This design was run with a modified .lib file in place of the original IHP SG13G2 PDK's. Gate delays, capacitances and power were changed (see the excerpt below), so these are not the results of the original IHP SG13G2. The PDK's .lef, .gds and wire RC files are unchanged.

`config.mk`:
```
export PLATFORM = ihp-sg13g2
export DESIGN_NAME = lb_line_ctrl
export DESIGN_NICKNAME = d
export VERILOG_FILES = /design/src/rtl/lb_line_ctrl.sv
export SDC_FILE = /design/constraint.sdc
export NUM_CORES = 1
export LEC_CHECK = 0
export BUFFER_PORTS_ARGS = -buffer_cell sg13g2_buf_2
export CORE_UTILIZATION = 47
export CTS_BUF_LIST = sg13g2_buf_4
export DETAILED_ROUTE_END_ITERATION = 7
export HOLD_SLACK_MARGIN = 0.03
export LIB_FILES = /design/modified/sg13g2_stdcell_typ_1p20V_25C.lib
export PLACE_DENSITY = 0.79
export SETUP_SLACK_MARGIN = 0.02
export SYNTH_ARGS = -nofsm -noshare
export SYNTH_HDL_FRONTEND = slang
export SYNTH_SLANG_ARGS = --single-unit
```
`constraint.sdc`:
```
create_clock -name CLK -period 0.8 [get_ports CLK]
set_input_delay 0.16 -clock CLK [delete_from_list [all_inputs] [get_ports CLK]]
set_output_delay 0.16 -clock CLK [all_outputs]
set_load 0.05 [all_outputs]
```
`src/rtl/lb_line_ctrl.sv`:
```
// lb_line_ctrl: line sequencer for an 8-bit sliding-window line buffer.
// It primes the buffer with FILL words per line, then writes one word per
// downstream-ready cycle, so every window the buffer produces has a consumer.
// It marks the first and last window of each line, inserts a clearing gap
// between lines, and counts rows to flag the end of a frame.
module lb_line_ctrl #(
  parameter int DW       = 8,
  parameter int LINE_LEN = 64,
  parameter int FILL     = 8,
  parameter int GAP      = 2,
  parameter int ROWS     = 480,
  localparam int CW      = (LINE_LEN > 1) ? $clog2(LINE_LEN) : 1,
  localparam int RW      = (ROWS > 1) ? $clog2(ROWS) : 1
) (
  input  logic          CLK,
  input  logic          RST,
  input  logic          en,
  input  logic [DW-1:0] s_data,
  input  logic          s_valid,
  output logic          s_ready,
  output logic [DW-1:0] lb_wdata,
  output logic          lb_wen,
  output logic          lb_clr,
  output logic          m_valid,
  input  logic          m_ready,
  output logic          m_sol,
  output logic          m_eol,
  output logic [CW-1:0] col,
  output logic [RW-1:0] row,
  output logic          frame_done
);

  localparam int GW = (GAP > 1) ? $clog2(GAP) : 1;

  localparam logic [1:0] S_IDLE   = 2'd0;
  localparam logic [1:0] S_FILL   = 2'd1;
  localparam logic [1:0] S_STREAM = 2'd2;
  localparam logic [1:0] S_GAP    = 2'd3;

  localparam logic [CW-1:0] COL_LAST  = CW'(LINE_LEN - 1);
  localparam logic [CW-1:0] COL_PRIME = CW'(FILL - 1);
  localparam logic [RW-1:0] ROW_LAST  = RW'(ROWS - 1);
  localparam logic [GW-1:0] GAP_LAST  = GW'(GAP - 1);

  logic [1:0]    state;
  logic [GW-1:0] gap_cnt;
  logic          last_col;
  logic          prime_col;

  assign last_col  = (col == COL_LAST);
  assign prime_col = (col == COL_PRIME);

  // Handshake and window qualifiers: pure decode of state and the two readies.
  // s_ready never looks at s_valid, so no valid->ready loop can form upstream.
  always_comb begin
    // NOTE: every output gets a default first so no path leaves it unassigned,
    // which would otherwise infer a latch.
    s_ready = 1'b0;
    m_valid = 1'b0;
    m_sol   = 1'b0;
    case (state)
      S_FILL:   s_ready = 1'b1;
      S_STREAM: s_ready = m_ready;
      default:  s_ready = 1'b0;
    endcase
    lb_wen = s_valid & s_ready;
    if (state == S_FILL) begin
      m_valid = lb_wen & prime_col;
      m_sol   = lb_wen & prime_col;
    end else if (state == S_STREAM) begin
      m_valid = lb_wen;
    end
    m_eol    = m_valid & last_col;
    lb_wdata = s_data;
  end

  // Line sequencing: state, column/row/gap counters and the registered pulses.
  always_ff @(posedge CLK or posedge RST) begin
    if (RST) begin
      state      <= S_IDLE;
      col        <= '0;
      row        <= '0;
      gap_cnt    <= '0;
      lb_clr     <= 1'b0;
      frame_done <= 1'b0;
    end else begin
      // NOTE: non-blocking assignments keep every register reading the
      // pre-edge values, regardless of statement order in this block.
      lb_clr     <= 1'b0;
      frame_done <= 1'b0;
      case (state)
        S_IDLE: begin
          if (en) begin
            state  <= S_FILL;
            lb_clr <= 1'b1;
          end
        end
        S_FILL, S_STREAM: begin
          if (lb_wen) begin
            if (last_col) begin
              col     <= '0;
              state   <= S_GAP;
              gap_cnt <= '0;
              lb_clr  <= 1'b1;
              if (row == ROW_LAST) begin
                row        <= '0;
                frame_done <= 1'b1;
              end else begin
                row <= row + RW'(1);
              end
            end else begin
              col <= col + CW'(1);
              if (state == S_FILL && prime_col) state <= S_STREAM;
            end
          end
        end
        default: begin
          if (gap_cnt == GAP_LAST) begin
            gap_cnt <= '0;
            state   <= en ? S_FILL : S_IDLE;
          end else begin
            gap_cnt <= gap_cnt + GW'(1);
          end
        end
      endcase
    end
  end

endmodule
```
`ihp-sg13g2_excerpts/config.mk`:
```
# Some lines of ihp-sg13g2/config.mk
# The design's config.mk overrides what is set with ?=.
export DONT_USE_CELLS += \
sg13g2_lgcp_1 \
sg13g2_sighold \
sg13g2_slgcp_1 \
sg13g2_dfrbp_2
export CORE_MARGIN ?= 17.5
export PLACE_DENSITY ?= 0.65
export MIN_ROUTING_LAYER    ?= Metal2
export MAX_ROUTING_LAYER    ?= Metal5
```
`ihp-sg13g2_excerpts/tech.lef`:
```
# Some lines of ihp-sg13g2/lef/sg13g2_tech.lef
LAYER Metal2
  TYPE ROUTING ;
  DIRECTION VERTICAL ;
  PITCH 0.48 ;
  WIDTH 0.20 ;
END Metal2
LAYER Metal3
  TYPE ROUTING ;
  DIRECTION HORIZONTAL ;
  PITCH 0.42 ;
  WIDTH 0.20 ;
END Metal3
LAYER Metal4
  TYPE ROUTING ;
  DIRECTION VERTICAL ;
  PITCH 0.48 ;
  WIDTH 0.20 ;
END Metal4
LAYER Metal5
  TYPE ROUTING ;
  DIRECTION HORIZONTAL ;
  PITCH 0.42 ;
  WIDTH 0.20 ;
END Metal5
# Some lines of ihp-sg13g2/lef/sg13g2_stdcell.lef
SITE CoreSite
  CLASS CORE ;
  SIZE 0.48 BY 3.78 ;
END CoreSite
```
`ihp-sg13g2_excerpts/setRC.tcl`:
```
# Some lines of ihp-sg13g2/setRC.tcl
# kohm/um and pF/um, for estimates until the routed wires are extracted.
set_layer_rc -layer Metal2 -resistance 2.53519E-03 -capacitance 1.69121E-04
set_layer_rc -layer Metal3 -resistance 1.54329E-03 -capacitance 1.82832E-04
set_layer_rc -layer Metal4 -resistance 6.31424E-04 -capacitance 1.66454E-04
set_layer_rc -layer Metal5 -resistance 6.84051E-04 -capacitance 8.57431E-05
set_wire_rc -signal -resistance 2.07259E-03 -capacitance 1.73072E-04
set_wire_rc -clock -resistance 2.48603E-03 -capacitance 1.44812E-04
```
`ihp-sg13g2_excerpts/modified/cells.lib`:
```
/* Modified .lib (not the original IHP SG13G2 values) */
/* Excerpt of the modified library that the flow read. It holds, for a selection of cell families,
   the type with the most total area after synthesis of run 1. Some cells of the worst setup path
   after synthesis of run 1 are included. Delay tables are given for some arcs of that path, cut to
   the rows and columns near its slews and loads. Further tables are examples, with their first few
   index points only. Everything else is left out. */
/* /design/modified/sg13g2_stdcell_typ_1p20V_25C.lib (modified) */
library (sg13g2_stdcell_typ_1p20V_25C) {
  delay_model : table_lookup;
  capacitive_load_unit (1,pf);
  leakage_power_unit : "1pW";
  time_unit : "1ns";
  voltage_unit : "1V";
  input_threshold_pct_fall : 50;
  input_threshold_pct_rise : 50;
  nom_voltage : 1.2;
  output_threshold_pct_fall : 50;
  output_threshold_pct_rise : 50;
  slew_lower_threshold_pct_fall : 20;
  slew_lower_threshold_pct_rise : 20;
  slew_upper_threshold_pct_fall : 80;
  slew_upper_threshold_pct_rise : 80;
  power_lut_template (POWER_7x7ds1) {
    variable_1 : input_transition_time;
    variable_2 : total_output_net_capacitance;
  }
  lu_table_template (TIMING_DELAY_7x7ds1) {
    variable_1 : input_net_transition;
    variable_2 : total_output_net_capacitance;
  }
  power_lut_template (passive_POWER_7x1ds1) {
    variable_1 : input_transition_time;
  }
  cell (sg13g2_a22oi_1) {
    area : 10.8486;
    cell_leakage_power : 219.407;
    pin (Y) {
      direction : "output";
      function : "!((A1*A2)+(B1*B2))";
      max_capacitance : 0.3;
      timing () {
        related_pin : "A1";
        timing_sense : negative_unate;
        timing_type : combinational;
        cell_rise (TIMING_DELAY_7x7ds1) {
          index_1 ("0.0186, 0.0966");
          index_2 ("0.001, 0.0234, 0.039");
          values ( \
            "0.0508308, 0.174417, 0.259197", \
            "0.0771063, 0.205725, 0.290855" \
          );
        }
      }
    }
    pin (A1) {
      direction : "input";
      capacitance : 0.00248289;
    }
    pin (A2) {
      direction : "input";
      capacitance : 0.00247655;
    }
    pin (B1) {
      direction : "input";
      capacitance : 0.0024303;
    }
    pin (B2) {
      direction : "input";
      capacitance : 0.00241231;
    }
  }
  cell (sg13g2_and2_1) {
    area : 9.072;
    cell_leakage_power : 233.937;
    pin (X) {
      direction : "output";
      function : "(A*B)";
      max_capacitance : 0.3;
      timing () {
        related_pin : "A";
        timing_sense : positive_unate;
        timing_type : combinational;
        cell_rise (TIMING_DELAY_7x7ds1) {
          index_1 ("0.0186, 0.0966, 0.174");
          index_2 ("0.001, 0.0234");
          values ( \
            "0.0510491, 0.104013", \
            "0.0758351, 0.129549", \
            "0.0921005, 0.14645" \
          );
        }
      }
    }
    pin (A) {
      direction : "input";
      capacitance : 0.00211032;
    }
    pin (B) {
      direction : "input";
      capacitance : 0.00210498;
    }
  }
  cell (sg13g2_buf_1) {
    area : 7.2576;
    cell_leakage_power : 130.174;
    pin (X) {
      direction : "output";
      function : "A";
      max_capacitance : 0.3;
      timing () {
        related_pin : "A";
        timing_sense : positive_unate;
        timing_type : combinational;
        cell_rise (TIMING_DELAY_7x7ds1) {
          index_1 ("0.0186, 0.0966, 0.174");
          index_2 ("0.001, 0.0234");
          values ( \
            "0.0342936, 0.0795673", \
            "0.0572523, 0.102967", \
            "0.0716137, 0.117838" \
          );
        }
      }
    }
    pin (A) {
      direction : "input";
      capacitance : 0.00203705;
    }
  }
  cell (sg13g2_dfrbpq_1) {
    area : 48.9888;
    cell_leakage_power : 500.306;
    pin (Q) {
      direction : "output";
      function : "IQ";
      max_capacitance : 0.3;
      timing () {
        related_pin : "CLK";
        timing_sense : non_unate;
        timing_type : rising_edge;
        cell_rise (TIMING_DELAY_7x7ds1) {
          index_1 ("0.0186, 0.0966");
          index_2 ("0.039, 0.0648, 0.108, 0.18");
          values ( \
            "0.174816, 0.22225, 0.301147, 0.432604", \
            "0.200068, 0.247266, 0.326216, 0.457757" \
          );
        }
      }
    }
    pin (CLK) {
      direction : "input";
      capacitance : 0.00232653;
      internal_power () {
        rise_power (passive_POWER_7x1ds1) {
          index_1 ("0.0186, 0.0966, 0.174");
          values ( \
            "0.0150236, 0.0144983, 0.0145342" \
          );
        }
      }
    }
    pin (D) {
      direction : "input";
      capacitance : 0.00119248;
    }
    pin (RESET_B) {
      direction : "input";
      capacitance : 0.00427279;
    }
    ff (IQ,IQN) {
      clear : "RESET_B'";
      clocked_on : "CLK";
      next_state : "D";
    }
  }
  cell (sg13g2_inv_1) {
    area : 5.4432;
    cell_leakage_power : 61.1131;
    pin (Y) {
      direction : "output";
      function : "!(A)";
      max_capacitance : 0.3;
      timing () {
        related_pin : "A";
        timing_sense : negative_unate;
        timing_type : combinational;
        cell_rise (TIMING_DELAY_7x7ds1) {
          index_1 ("0.0186, 0.0966, 0.174");
          index_2 ("0.001, 0.0234, 0.039");
          values ( \
            "0.013984, 0.0577299, 0.0871332", \
            "0.0270867, 0.0866177, 0.117193", \
            "0.0336323, 0.1095, 0.143641" \
          );
        }
      }
    }
    pin (A) {
      direction : "input";
      capacitance : 0.00329757;
    }
  }
  cell (sg13g2_mux2_1) {
    area : 18.144;
    cell_leakage_power : 440.947;
    pin (X) {
      direction : "output";
      function : "(!S*A0)+(S*A1)";
      max_capacitance : 0.3;
      timing () {
        related_pin : "A0";
        timing_sense : positive_unate;
        timing_type : combinational;
        cell_rise (TIMING_DELAY_7x7ds1) {
          index_1 ("0.0186, 0.0966");
          index_2 ("0.001, 0.0234");
          values ( \
            "0.049768, 0.0942547", \
            "0.0721395, 0.116836" \
          );
        }
      }
    }
    pin (A0) {
      direction : "input";
      capacitance : 0.00233566;
    }
    pin (A1) {
      direction : "input";
      capacitance : 0.00242307;
    }
    pin (S) {
      direction : "input";
      capacitance : 0.00424226;
    }
  }
  cell (sg13g2_nand2_1) {
    area : 7.2576;
    cell_leakage_power : 117.806;
    pin (Y) {
      direction : "output";
      function : "!(A*B)";
      max_capacitance : 0.3;
    }
    pin (A) {
      direction : "input";
      capacitance : 0.0023376;
    }
    pin (B) {
      direction : "input";
      capacitance : 0.00241228;
    }
  }
  cell (sg13g2_nand4_1) {
    area : 10.8864;
    pin (Y) {
      direction : "output";
      function : "!(A*B*C*D)";
      max_capacitance : 0.3;
      timing () {
        related_pin : "D";
        timing_sense : negative_unate;
        timing_type : combinational;
        cell_fall (TIMING_DELAY_7x7ds1) {
          index_1 ("0.0186, 0.0966");
          index_2 ("0.001, 0.0234");
          values ( \
            "0.045626, 0.14349", \
            "0.0598367, 0.159492" \
          );
        }
      }
    }
    pin (A) {
      direction : "input";
      capacitance : 0.00232553;
    }
    pin (B) {
      direction : "input";
      capacitance : 0.00243838;
    }
    pin (C) {
      direction : "input";
      capacitance : 0.00245355;
    }
    pin (D) {
      direction : "input";
      capacitance : 0.00242947;
    }
  }
  cell (sg13g2_nor2_1) {
    area : 7.2576;
    cell_leakage_power : 132.678;
    pin (Y) {
      direction : "output";
      function : "!(A+B)";
      max_capacitance : 0.3;
    }
    pin (A) {
      direction : "input";
      capacitance : 0.00364882;
    }
    pin (B) {
      direction : "input";
      capacitance : 0.00350287;
    }
  }
  cell (sg13g2_nor2b_1) {
    area : 9.072;
    pin (Y) {
      direction : "output";
      function : "!(A+!B_N)";
      max_capacitance : 0.3;
      timing () {
        related_pin : "B_N";
        timing_sense : positive_unate;
        timing_type : combinational;
        cell_rise (TIMING_DELAY_7x7ds1) {
          index_1 ("0.174, 0.3294, 0.6408");
          index_2 ("0.001, 0.0234");
          values ( \
            "0.081273, 0.165585", \
            "0.100902, 0.185724", \
            "0.127794, 0.214612" \
          );
        }
      }
    }
    pin (A) {
      direction : "input";
      capacitance : 0.00350818;
    }
    pin (B_N) {
      direction : "input";
      capacitance : 0.00271912;
    }
  }
  cell (sg13g2_nor3_1) {
    area : 9.072;
    pin (Y) {
      direction : "output";
      function : "!(A+B+C)";
      max_capacitance : 0.3;
      timing () {
        related_pin : "C";
        timing_sense : negative_unate;
        timing_type : combinational;
        cell_rise (TIMING_DELAY_7x7ds1) {
          index_1 ("0.0186, 0.0966");
          index_2 ("0.039, 0.0648");
          values ( \
            "0.251211, 0.395569", \
            "0.270381, 0.415135" \
          );
        }
      }
    }
    pin (A) {
      direction : "input";
      capacitance : 0.00361318;
    }
    pin (B) {
      direction : "input";
      capacitance : 0.00362671;
    }
    pin (C) {
      direction : "input";
      capacitance : 0.00347851;
    }
  }
  cell (sg13g2_o21ai_1) {
    area : 9.072;
    cell_leakage_power : 189.96;
    pin (Y) {
      direction : "output";
      function : "!((A1+A2)*B1)";
      max_capacitance : 0.3;
      timing () {
        related_pin : "A1";
        timing_sense : negative_unate;
        timing_type : combinational;
        cell_rise (TIMING_DELAY_7x7ds1) {
          index_1 ("0.0186, 0.0966");
          index_2 ("0.001, 0.0234");
          values ( \
            "0.0481259, 0.161011", \
            "0.0686508, 0.184343" \
          );
        }
      }
      internal_power () {
        related_pin : "B1";
        rise_power (POWER_7x7ds1) {
          index_1 ("0.0186, 0.0966, 0.174");
          index_2 ("0.001, 0.0234, 0.039");
          values ( \
            "0.00193328, 0.00251954, 0.00251084", \
            "0.0017582, 0.0022501, 0.00229459", \
            "0.00192746, 0.00208497, 0.00224063" \
          );
        }
      }
    }
    pin (A1) {
      direction : "input";
      capacitance : 0.00266352;
    }
    pin (A2) {
      direction : "input";
      capacitance : 0.00263907;
    }
    pin (B1) {
      direction : "input";
      capacitance : 0.00253561;
    }
  }
  cell (sg13g2_or4_1) {
    area : 14.5152;
    cell_leakage_power : 177.476;
    pin (X) {
      direction : "output";
      function : "(A+B+C+D)";
      max_capacitance : 0.3;
      timing () {
        related_pin : "A";
        timing_sense : positive_unate;
        timing_type : combinational;
        cell_rise (TIMING_DELAY_7x7ds1) {
          index_1 ("0.0186, 0.0966, 0.174");
          index_2 ("0.001, 0.0234, 0.039");
          values ( \
            "0.05404, 0.109753, 0.145101", \
            "0.088504, 0.144094, 0.179454", \
            "0.112319, 0.168898, 0.204129" \
          );
        }
      }
    }
    pin (A) {
      direction : "input";
      capacitance : 0.00258785;
    }
    pin (B) {
      direction : "input";
      capacitance : 0.00249715;
    }
    pin (C) {
      direction : "input";
      capacitance : 0.00246439;
    }
    pin (D) {
      direction : "input";
      capacitance : 0.00238229;
    }
  }
  cell (sg13g2_xnor2_1) {
    area : 14.5152;
    cell_leakage_power : 370.057;
    pin (Y) {
      direction : "output";
      function : "!(A^B)";
      max_capacitance : 0.3;
      timing () {
        related_pin : "A";
        timing_sense : non_unate;
        timing_type : combinational;
        cell_rise (TIMING_DELAY_7x7ds1) {
          index_1 ("0.0186, 0.0966, 0.174");
          index_2 ("0.001, 0.0234");
          values ( \
            "0.0369893, 0.126762", \
            "0.0557177, 0.148636", \
            "0.0673521, 0.16753" \
          );
        }
      }
      internal_power () {
        related_pin : "B";
        rise_power (POWER_7x7ds1) {
          index_1 ("0.0186, 0.0966");
          index_2 ("0.001, 0.0234, 0.039");
          values ( \
            "0.0112161, 0.0111695, 0.010915", \
            "0.0107406, 0.0109629, 0.0109089" \
          );
        }
      }
    }
    pin (A) {
      direction : "input";
      capacitance : 0.00550935;
    }
    pin (B) {
      direction : "input";
      capacitance : 0.00498654;
    }
  }
}
```
# results with the modified .lib
# [Word-level counts from Yosys, hierarchy flattened]
# Index checks and enable logic that the tools add are counted.
[totals] output_inout_bits=30 word_cells=55 register_bits=20
[classes] n_bitwise=4 n_eq_ne=9 reduce_logical=8 add_sub_neg=3 mux=25
[op_table] op="two-way mux 1 bit" n=14
[op_table] op="two-way mux 2 bit" n=5
[op_table] op="adder 9 x 1 -> 9 bit (second input constant)" n=1
[op_table] op="equality test 9 bit (second input constant)" n=1
[op_table] op="two-way mux 9 bit" n=1
[op_table] op="adder 6 x 1 -> 6 bit (second input constant)" n=1
[op_table] op="equality test 6 x 3 -> 1 bit (second input constant)" n=1
[op_table] op="equality test 6 bit (second input constant)" n=1
[op_table] op="two-way mux 6 bit" n=1
[op_table] op="inequality test 2 bit (second input constant)" n=3
[op_table] op="case mux 1 bit (2 select lines)" n=3
[op_table] op="AND reduction 3 bit" n=2
[op_table] op="case mux 2 bit (2 select lines)" n=1
[op_table] op="AND reduction 4 bit" n=1
[op_table] op="bitwise AND 1 bit" n=3
[op_table] op="inequality test 3 bit (second input constant)" n=1
[op_table] op="nonzero test 3 bit" n=1
[op_table] op="equality test 2 x 1 -> 1 bit (second input constant)" n=1
[op_table] op="equality test 2 bit (second input constant)" n=1
[op_table] op="logical NOT 2 bit" n=1
[op_table] op="AND reduction 2 bit" n=1
[op_table] op="OR reduction 2 bit" n=1
[op_table] op="adder 1 bit (second input constant)" n=1
[op_table] op="logical AND 1 bit" n=1
[op_table] op="NOT 1 bit" n=1

# [Depth between registers and ports, before layout]
# Gate-level depths: netlist of run 1.
[depth] word_depth=6 ltp_mapped=7

# [Worst setup path after synthesis of run 1]
# OpenSTA, ideal clock, no wires.
[synth_path] path_type="reg2out" from="reg col[2]" to="out m_sol" t_required_ns=0.640 stages_incl_launch_ff=4 arrival_time_ns=0.722 n_path_buf=0 setup_slack_ns=-0.082 path_cell_list="dfrbpq_1 -> nor2b_1 -> nand4_1 -> nor3_1"
[synth_via] elab_chain_cells=3
[synth_rtl] item="start, declared" line="28" source="output logic [CW-1:0] col,"
[synth_rtl] item="start signal, assigned" line="112" source="col <= col + CW'(1);"
[synth_rtl] item="equality test 6 x 3 -> 1 bit" line="51" source="assign prime_col = (col == COL_PRIME);"
[synth_rtl] item="bitwise AND 1 bit" line="69" source="m_sol = lb_wen & prime_col;"
[synth_rtl] item="two-way mux 1 bit" line="67" source="if (state == S_FILL) begin"
[synth_rtl] item="end, declared" line="26" source="output logic m_sol,"
# Every way passes these cells.

# [Final worst setup path of run 1]
[layout_path] from="reg col[0]" to="out m_eol"
[layout_via] elab_chain_cells=4 word_cells_on_any_way=5 cone_classes="2 x eq/ne; 1 x mux; 2 x bitwise"
[layout_rtl] item="equality test 6 x 3 -> 1 bit" line="51"
[layout_rtl] item="bitwise AND 1 bit" line="68" source="m_valid = lb_wen & prime_col;"
[layout_rtl] item="two-way mux 1 bit" line="67"
[layout_rtl] item="bitwise AND 1 bit *" line="73" source="m_eol = m_valid & last_col;"
[layout_rtl] item="end, declared" line="27" source="output logic m_eol,"
# Every way passes the cells marked *; elsewhere a longest branch is shown, timed or not.

# [Use of the excerpt's cells after synthesis of run 1]
[synth_cell_usage] cell="dfrbpq_1" n=20 total_area_um2=979.8
[synth_cell_usage] cell="xnor2_1" n=10 total_area_um2=145.2
[synth_cell_usage] cell="o21ai_1" n=10 total_area_um2=90.7
[synth_cell_usage] cell="nand2_1" n=9 total_area_um2=65.3
[synth_cell_usage] cell="nand4_1" n=6 total_area_um2=65.3
[synth_cell_usage] cell="buf_1" n=8 total_area_um2=58.1
[synth_cell_usage] cell="and2_1" n=6 total_area_um2=54.4
[synth_cell_usage] cell="nor2_1" n=7 total_area_um2=50.8
[synth_cell_usage] cell="inv_1" n=8 total_area_um2=43.5
[synth_cell_usage] cell="mux2_1" n=2 total_area_um2=36.3
[synth_cell_usage] cell="a22oi_1" n=3 total_area_um2=32.5
[synth_cell_usage] cell="nor3_1" n=2 total_area_um2=18.1
[synth_cell_usage] cell="or4_1" n=1 total_area_um2=14.5
[synth_cell_usage] cell="nor2b_1" n=1 total_area_um2=9.1
[synth_cell_usage] cell="types not in the excerpt (16)" n=28 total_area_um2=339.3
[synth_cell_usage] cell="all cells" n=121 total_area_um2=2003.0

# [Slew, load and delay along the worst setup path after synthesis of run 1]
# OpenSTA, ideal clock, no wires.
[synth_launch] path_type="reg2out" launch_clock_arrival_ns=0.0000
[synth_path_arcs] cell="dfrbpq_1" pins="CLK -> Q" edge_in_out="rise -> rise" input_transition_ns=0.0000 load_cap_pF=0.0654 cell_delay_ns=0.2175 t_out_ns=0.2175
[synth_path_arcs] cell="nor2b_1" pins="B_N -> Y" edge_in_out="rise -> rise" input_transition_ns=0.1793 load_cap_pF=0.0047 cell_delay_ns=0.0958 t_out_ns=0.3132
[synth_path_arcs] cell="nand4_1" pins="D -> Y" edge_in_out="rise -> fall" input_transition_ns=0.0495 load_cap_pF=0.0082 cell_delay_ns=0.0830 t_out_ns=0.3963
[synth_path_arcs] cell="nor3_1" pins="C -> Y" edge_in_out="fall -> rise" input_transition_ns=0.0701 load_cap_pF=0.0500 cell_delay_ns=0.3255 t_out_ns=0.7218
[synth_capture] arrival_time_ns=0.7218 t_required_ns=0.6400 setup_slack_ns=-0.0818

# results with the modified .lib
==> summary.md, run 1 <==
| Metric | Value |
|---|---|
| Ranking of synthesized cells by area | dfrbpq_1 (49%), xnor2_1 (7.2%), o21ai_1 (4.5%) |
| Net Count, Synth | 134 |
| Fill count | 204 |
| Fmax | 1.22 GHz |
| Crit path capture type | output port |
| DR WL Metal3 | 1700 um |
| P&R area growth vs syn | 21.7% |
| WP buf/inv | 1 |
| Metal2 wire length | 1990 um |
| Antenna Nets Post-Route | 0 |
| Setup violations, final | 1 |
| CP max stage delay | 130 ps |
| Fin crit share | 103% |
| Post-synth top flop | dfrbpq_1 |
| Busiest layer in global routing | Metal2 |
| Peak supply drop | 14.3 mV |
| Simple-Gate Fraction of Synth Area | 24.6% |
| Sequential share of the synthesized area | 48.9% |
| Inserted Diodes | 0 |
| Average cell area after synthesis | 16.6 um^2 |
| Port Buffer Count | 26 |
| Layout cell share with drive strength beyond 1 | 28.2% |
| Reg2Reg Depth | 5 |
| Nets | 175 |
| Commonest cells after routing, fill and taps aside | buf_2 (23), buf_1 (17), dfrbpq_1 (12) |
| CTS tree | built |
| Metal2 Usage GRT | 14.5% |
| Final Hold Fails | 0 |
| Global Route Usage Sum | 5.76% |
| Tap Count | 0 |
| Final Skew | 5.45 ps |
| Metal3 usage | 8.63% |
| Worst Path Required | 640 ps |
| Largest net degree at the start of global routing | 9 |
| Pre-CTS WS | 6.16 ps |
| Min Clock Period, post-route | 823 ps |
| CP max stage cell | and3_2 |
| Clk slew on worst S/H paths | 30 ps |
| Unrepaired setup endpoints after global routing | true |
| Status | complete, but fails checks |
| Die X | 100 um |
| Post-Syn Instances | 121 |
| Max-slew violations | 0 |
| Worst hold path class | in -> reg |
| Synth unique cells | 30 |
| HPWL after DPL | 2780 um |
| H-tree lvl count | 2 |
| Metal4 WL | 197 um |
| PnR worst setup slack | -22.8 ps |
| Xor and xnor area share after synthesis | 7.97% |
| Via count | 1,017 |
| Overall routed net length | 3890 um |
| Overflow after GRT | 0 |
| Via density per instance | 6.24 |
| CP arrival | 660 ps |
| Flop2flop setup slack | 70 ps |
| Number of CTS-inserted buffers | 5 |
| Fin cells | 163 |
| Clock latency on the worst-skew pair | 130 ps |
| Most common cell after layout, fill and taps aside | buf_2 |
| Post-synthesis compound-gate area fraction | 9.14% |
| Starting Density | 51.1% |
| WHS Path Cells | 3 |
| Reg-to-Reg Start | state[0] |
| Clock tree buffer depth | 2 |
| Rows | 16 |
| DRC viols | 0 |
| # IOs | 43 |
| Failing checks | negative setup slack |
| Synthesized flop and latch total | 20 |
| CORE AREA | 3920 um^2 |
| GRT Metal4 Usage | 0.747% |
| CP Class | reg -> out |
| Initial antenna violation count | 0 |
| Crit path max-delay family | simple AND/OR/NAND/NOR gates |
| Hold EP | lb_clr |
| First-pass GRT wire length | 6060 um |
| Drt wl/cell | 23.8 um |
| Worst Path Max Fanout | 2 |
| Power per cell area | 1600 nW/um^2 |
| Worst R2R End | frame_done |
| Largest family of logic cells by synthesized area | simple AND/OR/NAND/NOR gates |
| Cell count after placement | 143 |
| DR iter-0 viols | 53 |
| Pins over their fanout limit | 0 |
| Mux cell area share after synthesis | 1.81% |
| Gpl congestion | 0.474 |
| Max_slew headroom | 94.0% |
| CTS Root Cell | buf_4 |
| CTS Sinks | 20 |
| Crit path launch type | flop |
| Worst Tran Pin Value | 150 ps |
| Area leader, netlist | dfrbpq_1 |
| Yosys warning total | 1 |
| Die height | 100 um |
| Die Area | 10,100 um^2 |
| Setup TNS Final | -22.8 ps |
| DR pass1 iterations | 4 |
| Leak | 168 nW |
| CP Cell Sequence | and2_1, nand4_1, o21ai_1, and3_2, buf_8 |
| Max-cap viol count | 0 |
| Hold_sp | en |
| Worst hold margin | 157 ps |
| Top-area cell type share of the netlist area | 48.9% |
| Vias in the first global route | 983 |
| Netlist Area Pre-Place | 2000 um^2 |
-- how the worst max path moves through the flow --
stage,start,end,cells after the start
6_report,col[0],m_eol,5
2_1_floorplan,state[1],m_valid,6
4_1_cts,col[0],m_eol,5
5_1_grt,col[0],m_eol,5
3_5_place_dp,m_ready,frame_done,6
3_3_place_gp,m_ready,frame_done,6
-- per-stage QoR --
step | power (W) | area, um^2 | util (%)
final | 0.00391 | 2440 | 62.2
after global routing | 0.00408 | 2440 | 62.2
after CTS | 0.00390 | 2410 | 61.6
after detailed placement | 0.00334 | 2200 | 56.1
after global placement | 0.00332 | 2200 | 56.1
after floorplan | 0.00316 | 2020 | -
-- sequential cells by signal, summed over array words and instances (netlist names) --
| name | flops |
|---|---|
| frame_done | 1 |
| lb_clr | 1 |
| state | 2 |
| row | 9 |
| col | 6 |
| gap_cnt | 1 |
-- worst min-delay path, stage by stage --
cell      delay (ps)
buf_2             40
nand2b_1          20
o21ai_1           30
-- power breakdown --
part           internal [W]  switching (W)
clock network      0.000217       0.000227
logic              0.000409       0.000698
registers           0.00225       0.000109
total               0.00287        0.00103
-- synth_stat cells, types with 2 or more instances --
library cell,number
dfrbpq_1,20
a22oi_1,3
o21ai_1,10
and3_1,4
nand3_1,5
nor3_1,2
a21oi_1,2
and2_1,6
and4_1,2
xnor2_1,10
nand2b_1,4
mux2_1,2
nand4_1,6
nor2_1,7
inv_1,8
nand2_1,9
buf_1,8
-- logic make-up after synthesis --
kind of cell / Yosys count
AOI/OAI and AO/OA: 18
xor gates and xnor gates: 11
buffers and inverters: 19
DFF: 20
muxes: 2
and+or+nand+nor: 51
-- per-layer routing --
metal   up-vias  part of all wire [%]
Metal3       37                    44
Metal1      506                     -
Metal5        -                     0
Metal4        0                   5.1
Metal2      474                    51
-- what timing repair did --
item	4_1_cts	5_1_grt
resized for setup	11	3
pin swaps	5	7
hold buffers	0	0
endpoints found under the setup margin	4	5
setup buffers	10	3
cloned	0	0
-- cell type report --
cell class	instances	area (um^2)	share of cell area (%)
inverters	9	54.4	2.23
clock buffers	5	72.6	2.98
multi-input cells	82	884	36.2
clock inverters	3	16.3	0.670
repair buffers	44	417	17.1
flip-flops and latches	20	994	40.8
Note: power is estimated with default switching activity, not from simulation.
==> run 2: changes to the inputs <==
Settings changed: CORE_UTILIZATION 47 to 50, PLACE_DENSITY 0.79 to 0.8.
Clock period 0.8 ns to 0.99 ns, I/O delays scaled along.
# results with the modified .lib
==> run 2 against run 1 <==
Compared with the run above: the flow now finishes without violations; sequential share of layout area grew 2.5 points; critical endpoint unchanged; core utilization down 2.6 points; highest routed layer unchanged; critical path depth stayed put; die area fell by 3.9%; critical path type unchanged.
==> summary.md, run 2 (synthesis gave the netlist of run 1 again) <==
| Metric | Value |
|---|---|
| Status | finished clean (was complete, but fails checks) |
| WHS Path Cells | 1 (was 3) |
| HPWL after DPL | 2900 um (was 2780 um) |
| Hold_buf cts | 0 (unchanged) |
| Die height | 98.3 um (was 100 um) |
| CP Class | reg -> out (unchanged) |
| First-pass GRT wire length | 5840 um (was 6060 um) |
| Pins over their fanout limit | 0 (unchanged) |
| Worst R2R End | state[0] (was frame_done) |
| # IOs | 43 (unchanged) |
| Crit path max-delay family | simple AND/OR/NAND/NOR gates (unchanged) |
| Logic gate share of total power | 25.9% (was 28.3%) |
| Largest net degree at the start of global routing | 9 (unchanged) |
| Gpl congestion | 0.473 (was 0.474) |
| Reg2Reg Depth | 5 (unchanged) |
| Setup TNS Final | 0 ps (was -22.8 ps) |
| Port Buffer Count | 26 (unchanged) |
| Drt wl/cell | 24.4 um (was 23.8 um) |
| CTS Sinks | 20 (unchanged) |
| CTS Root Cell | buf_4 (unchanged) |
| Peak supply drop | 15.2 mV (was 14.3 mV) |
| WP buf/inv | 1 (unchanged) |
| Worst Path Required | 790 ps (was 640 ps) |
| CP max stage delay | 150 ps (was 130 ps) |
| Crit path capture type | output port (unchanged) |
| Via count | 945 (was 1,017) |
| Crit path launch type | flop (unchanged) |
| Fin crit share | 93.5% |
| CP Cell Sequence | and2_1, nand4_1, o21ai_1, and3_1, buf_4 (was and2_1, nand4_1, o21ai_1, and3_2, buf_8) |
| Critical path depth | 5 (unchanged) |
| DR iter-0 viols | 52 (was 53) |
| Reg-to-Reg Start | state[0] (unchanged) |
| CORE AREA | 3800 um^2 (was 3920 um^2) |
| Clock tree buffer depth | 2 (unchanged) |
| Hold_sp | col[2] (was en) |
| Flop pwr share | 63.8% (was 60.3%) |
| Initial antenna violation count | 0 (unchanged) |
| Nets | 163 (was 175) |
| Worst hold path class | reg -> reg (was in -> reg) |
| Sw Ratio | 25.6% (was 26.5%) |
| Setup violations, final | 0 (was 1) |
| Layout cell share with drive strength beyond 1 | 23.6% (was 28.2%) |
| CP max stage cell | dfrbpq_1 (was and3_2) |
| CTS tree | built (unchanged) |
| Commonest cells after routing, fill and taps aside | buf_2 (25), dfrbpq_1 (19), xnor2_1 (10), o21ai_1 (10), nand2_1 (9) (was buf_2 (23), buf_1 (17), dfrbpq_1 (12)) |
| Fmax | 1.08 GHz |
| Largest register FFs | 9 (unchanged) |
| Antenna Nets Post-Route | 0 (unchanged) |
| Starting Density | 52.7% (was 51.1%) |
| Clk slew on worst S/H paths | 30 ps (about the same) |
| DR pass1 iterations | 4 (unchanged) |
| Power per cell area | 1320 nW/um^2 (was 1600 nW/um^2) |
| Vias in the first global route | 950 (was 983) |
| Max_slew headroom | 94.0% (about the same) |
| Tap Count | 0 (unchanged) |
| Biggest register | row (unchanged) |
| CP arrival | 730 ps (was 660 ps) |
| Number of CTS-inserted buffers | 5 (unchanged) |
| Switch Pwr | 0.000768 W (was 0.00103 W) |
| Final Skew | 4.06 ps (was 5.45 ps) |
| Worst Tran Pin Value | 151 ps (was 150 ps) |
| P_int | 0.00223 W (was 0.00287 W) |
| Clk pwr share | 10.3% (was 11.4%) |
| DRC viols | 0 (unchanged) |
| Worst Path Max Fanout | 6 (was 2) |
| P&R area growth vs syn | 13.1% (was 21.7%) |
| Overall routed net length | 3600 um (was 3890 um) |
| Die Area | 9660 um^2 (was 10,100 um^2) |
| Leak | 167 nW (was 168 nW) |
| Overflow after GRT | 0 (unchanged) |
| Final Hold Fails | 0 (unchanged) |
| Clock latency on the worst-skew pair | 120 ps (was 130 ps) |
| Min Clock Period, post-route | 926 ps |
| H-tree lvl count | 2 (unchanged) |
| Max-cap viol count | 0 (unchanged) |
| Hold EP | col[2] (was lb_clr) |
| Most common cell after layout, fill and taps aside | buf_2 (unchanged) |
| Global Route Usage Sum | 5.69% (was 5.76%) |
| Max-slew violations | 0 (unchanged) |
| Rows | 16 (unchanged) |
| Largest regs | row x9, col x6, state x2 (unchanged) |
| Via density per instance | 6.39 (was 6.24) |
| Unrepaired setup endpoints after global routing | true (unchanged) |
| Flop2flop setup slack | 190 ps (was 70 ps) |
| Worst hold margin | 191 ps (was 157 ps) |
| Inserted Diodes | 0 (unchanged) |
| Die X | 98.3 um (was 100 um) |
==> run 2: cell count changes in the layout (fill, tap and decap cells not counted) <==
cell	before	now
dfrbpq_1	12	19
buf_2	23	25
inv_1	11	8
nor3_2	1	0
and3_2	1	0
nor2b_2	1	0
nor2b_1	0	1
dfrbpq_2	8	1
buf_1	17	6
and3_1	3	4
nor3_1	1	2
buf_8	3	0
==> run 2: worst max-delay path by stage <==
| stage | from | to |
|---|---|---|
| finish | col[0] | m_eol |
| global route | col[0] | m_eol |
| floorplan | col[2] | m_sol |
| detailed placement | m_ready | state[0] |
| global placement | m_ready | m_valid |
| CTS | col[2] | m_eol |
==> run 2: power groups by stage <==
stage,Sequential [W],Clock (W),Combinational (W)
2_1_floorplan,0.00208,0,0.000451
3_3_place_gp,0.00191,0,0.000747
3_5_place_dp,0.00192,0,0.000765
4_1_cts,0.00191,0.000321,0.000768
5_1_grt,0.00194,0.000351,0.000829
6_report,0.00191,0.000309,0.000774
==> run 2: area by class of cell <==
cell class | count | area (um^2)
Clock buffer | 5 | 72.6
Fill cell | 214 | 1540
Inverter | 9 | 54.4
Multi-Input combinational cell | 82 | 873
Sequential cell | 20 | 982
Timing Repair Buffer | 32 | 285
==> run 2: worst register-to-register path, delay by kind of cell (launching register included) <==
kind	cells	stage delay, ps
and+or+nand+nor	1	100
DFF	1	150
AOI/OAI and AO/OA	3	360
buffers and inverters	1	110
==> run 2: per-layer routing <==
layer / vias to the layer above / global-route usage [%] / share of wire (%) / wire (um)
Metal4: 0 / 0.156 / 2.1 / 76
Metal2: 432 / 14.5 / 55 / 1980
Metal3: 26 / 8.86 / 43 / 1550
Metal1: 487 / - / - / -
Metal5: - / 0 / 0 / 0
==> run 2: stage by stage <==
| step | std cells | cell area (um^2) | setup slack (ps) | total power [W] | utilization [%] |
|---|---|---|---|---|---|
| finish | 148 | 2270 | 64.0 | 0.00300 | 59.6 |
| global route | 148 | 2270 | 15.2 | 0.00312 | 59.6 |
| CTS | 146 | 2240 | 31.2 | 0.00300 | 59.0 |
| detailed placement | 141 | 2170 | 128 | 0.00268 | 57.1 |
| global placement | 141 | 2170 | 159 | 0.00266 | 57.1 |
| floorplan | 121 | 2000 | 70.2 | 0.00253 | - |
==> run 2: repair_timing <==
action                     4_1_cts  5_1_grt
setup buffers                    0        2
setup endpoints to repair        0        2
resized for setup                0        2
==> run 3: changes to the inputs <==
--- a/constraint.sdc
+++ b/constraint.sdc
@@ -3,2 +3,2 @@
 set_output_delay 0.198 -clock CLK [all_outputs]
-set_load 0.05 [all_outputs]
+set_load 0.01 [all_outputs]
# results with the modified .lib
==> run 3 against run 2 <==
Compared with the run above: core utilization is 0.14 points lower; fmax is 2.1% higher; first-iteration DRC count is 12% lower; wire length is 1.6% lower; worst setup slack better by 19 ps; critical path depth stayed put; power is 7.7% lower; clock-buffer cell count stayed put; critical path type unchanged; critical endpoint unchanged; largest power group unchanged.
==> summary.md, run 3 (synthesis gave the netlist of run 1 again) <==
| Metric | Value |
|---|---|
| CORE AREA | 3800 um^2 (unchanged) |
| Busiest layer in global routing | Metal2 (unchanged) |
| Nets | 163 (unchanged) |
| Worst Tran Pin Value | 156 ps (was 151 ps) |
| Gpl congestion | 0.473 (about the same) |
| DR iter-0 viols | 46 (was 52) |
| Biggest register | row (unchanged) |
| Hold_buf cts | 0 (unchanged) |
| Register area | 982 um^2 (unchanged) |
| Pwr Total | 0.00277 W (was 0.00300 W) |
| Clock latency on the worst-skew pair | 120 ps (about the same) |
| Antenna Nets Post-Route | 0 (unchanged) |
| CTS tree | built (unchanged) |
| Tap Count | 0 (unchanged) |
| Pins over their fanout limit | 0 (unchanged) |
| Critical path origin | col[0] (unchanged) |
| Drt wl/cell | 24.0 um (was 24.4 um) |
| Starting Density | 52.7% (unchanged) |
| GRT Metal4 Usage | 0.156% (unchanged) |
| Overflow after GRT | 0 (unchanged) |
| Commonest cells after routing, fill and taps aside | buf_2 (26), dfrbpq_1 (19), xnor2_1 (10), o21ai_1 (10), nand2_1 (9) (was buf_2 (25), dfrbpq_1 (19), xnor2_1 (10), o21ai_1 (10), nand2_1 (9)) |
| Status | finished clean (unchanged) |
| Via density per instance | 6.27 (was 6.39) |
| Power per cell area | 1220 nW/um^2 (was 1320 nW/um^2) |
| DRC viols | 0 (unchanged) |
| Largest regs | row x9, col x6, state x2 (unchanged) |
| CP Class | reg -> out (unchanged) |
| Setup violations, final | 0 (unchanged) |
| Die X | 98.3 um (unchanged) |
| Clock tree buffer depth | 2 (unchanged) |
| First-pass GRT wire length | 5780 um (was 5840 um) |
| Vias in the first global route | 949 (was 950) |
| Overall routed net length | 3550 um (was 3600 um) |
| Pre-CTS WS | 144 ps (was 128 ps) |
| Metal2 Usage GRT | 14.3% (was 14.5%) |
| Die height | 98.3 um (unchanged) |
| Leak | 169 nW (was 167 nW) |
| Peak supply drop | 13.0 mV (was 15.2 mV) |
| PnR worst setup slack | 82.6 ps (was 64.0 ps) |
| DR pass1 iterations | 4 (unchanged) |
| Initial antenna violation count | 0 (unchanged) |
| Max-slew violations | 0 (unchanged) |
| Fmax | 1.10 GHz (was 1.08 GHz) |
| Max_slew headroom | 93.8% (was 94.0%) |
| P&R area growth vs syn | 12.9% (was 13.1%) |
| Unrepaired setup endpoints after global routing | false (was true) |
| Reg-to-Reg Start | state[0] (unchanged) |
| CTS Root Cell | buf_4 (unchanged) |
| Fin crit share | 91.7% (was 93.5%) |
| Number of CTS-inserted buffers | 5 (unchanged) |
| Worst hold path class | reg -> reg (unchanged) |
| H-tree lvl count | 2 (unchanged) |
| CP arrival | 710 ps (was 730 ps) |
| Clk slew on worst S/H paths | 30 ps (about the same) |
| Inserted Diodes | 0 (unchanged) |
| Port Buffer Count | 26 (unchanged) |
| Via count | 928 (was 945) |
| HPWL after DPL | 2830 um (was 2900 um) |
| Crit path launch type | flop (unchanged) |
| Global Route Usage Sum | 5.57% (was 5.69%) |
| Worst Path Max Fanout | 6 (unchanged) |
| Largest register FFs | 9 (unchanged) |
| # IOs | 43 (unchanged) |
| Final Hold Fails | 0 (unchanged) |
| CTS Sinks | 20 (unchanged) |
| Crit path capture type | output port (unchanged) |
| Flop2flop setup slack | 190 ps (about the same) |
| Worst Path Required | 790 ps (about the same) |
| Min Clock Period, post-route | 907 ps (was 926 ps) |
| Die Area | 9660 um^2 (unchanged) |
| Worst R2R End | frame_done (was state[0]) |
| Most common cell after layout, fill and taps aside | buf_2 (unchanged) |
| Final Skew | 3.65 ps (was 4.06 ps) |
| CP endpoint | m_eol (unchanged) |
| Setup TNS Final | 0 ps (unchanged) |
| Multi-input logic area | 873 um^2 (unchanged) |
| Fill count | 206 (was 214) |
| Reg2Reg Depth | 5 (unchanged) |
| Max-cap viol count | 0 (unchanged) |
| Metal3 usage | 8.59% (was 8.86%) |
| Rows | 16 (unchanged) |
| Layout cell share with drive strength beyond 1 | 23.6% (unchanged) |
| Largest net degree at the start of global routing | 9 (unchanged) |
## run 3: area by class of cell
| type | instances | share of cell area, % |
|---|---|---|
| timing repair buffer | 32 | 12.4 |
| sequential | 20 | 43.4 |
| clock buffer | 5 | 3.21 |
| inverter | 9 | 2.41 |
| multi-input combinational | 82 | 38.6 |
## run 3: routing by layer
metal	vias to the layer above	wire length, um
Metal4	0	96
Metal1	481	-
Metal2	424	1900
Metal5	-	0
Metal3	23	1550
## run 3: worst max-delay path: stages, from the launching register on
cell and delay (ps):
dfrbpq_1 150, and2_1 80, nand4_1 90, o21ai_1 110, and3_1 110, buf_2 50
## run 3: metrics by stage
stage / cell area (um^2) / instances / hold slack (ps) / utilization [%]
after floorplan: 2000 / 121 / 190 / -
after global placement: 2170 / 141 / 182 / 57.1
after detailed placement: 2170 / 141 / 191 / 57.1
after CTS: 2240 / 146 / 196 / 59.0
after global routing: 2260 / 148 / 201 / 59.4
final: 2260 / 148 / 187 / 59.4
## run 3: worst min-delay path by stage
stage           start  endpoint  slack, ps  depth (start not counted)
3_5_place_dp   row[3]    row[3]        190                          1
5_1_grt        col[2]    col[2]        200                          1
4_1_cts        row[3]    row[3]        200                          1
6_report       col[2]    col[2]        190                          1
3_3_place_gp   row[3]    row[3]        180                          1
2_1_floorplan  row[1]    row[1]        190                          1
## run 3: report_power, final
group	switching [W]	total [W]	internal (W)
combinational	0.000268	0.000534	0.000267
clock	0.000151	0.000316	0.000165
sequential	0.000126	0.00192	0.00179
total	0.000544	0.00277	0.00222
## run 3: repair_timing
item                                   in CTS  in global routing
endpoints found under the hold margin       0                  0
setup endpoints to repair                   0                  1
setup buffers                               0                  2
resized for setup                           0                  1
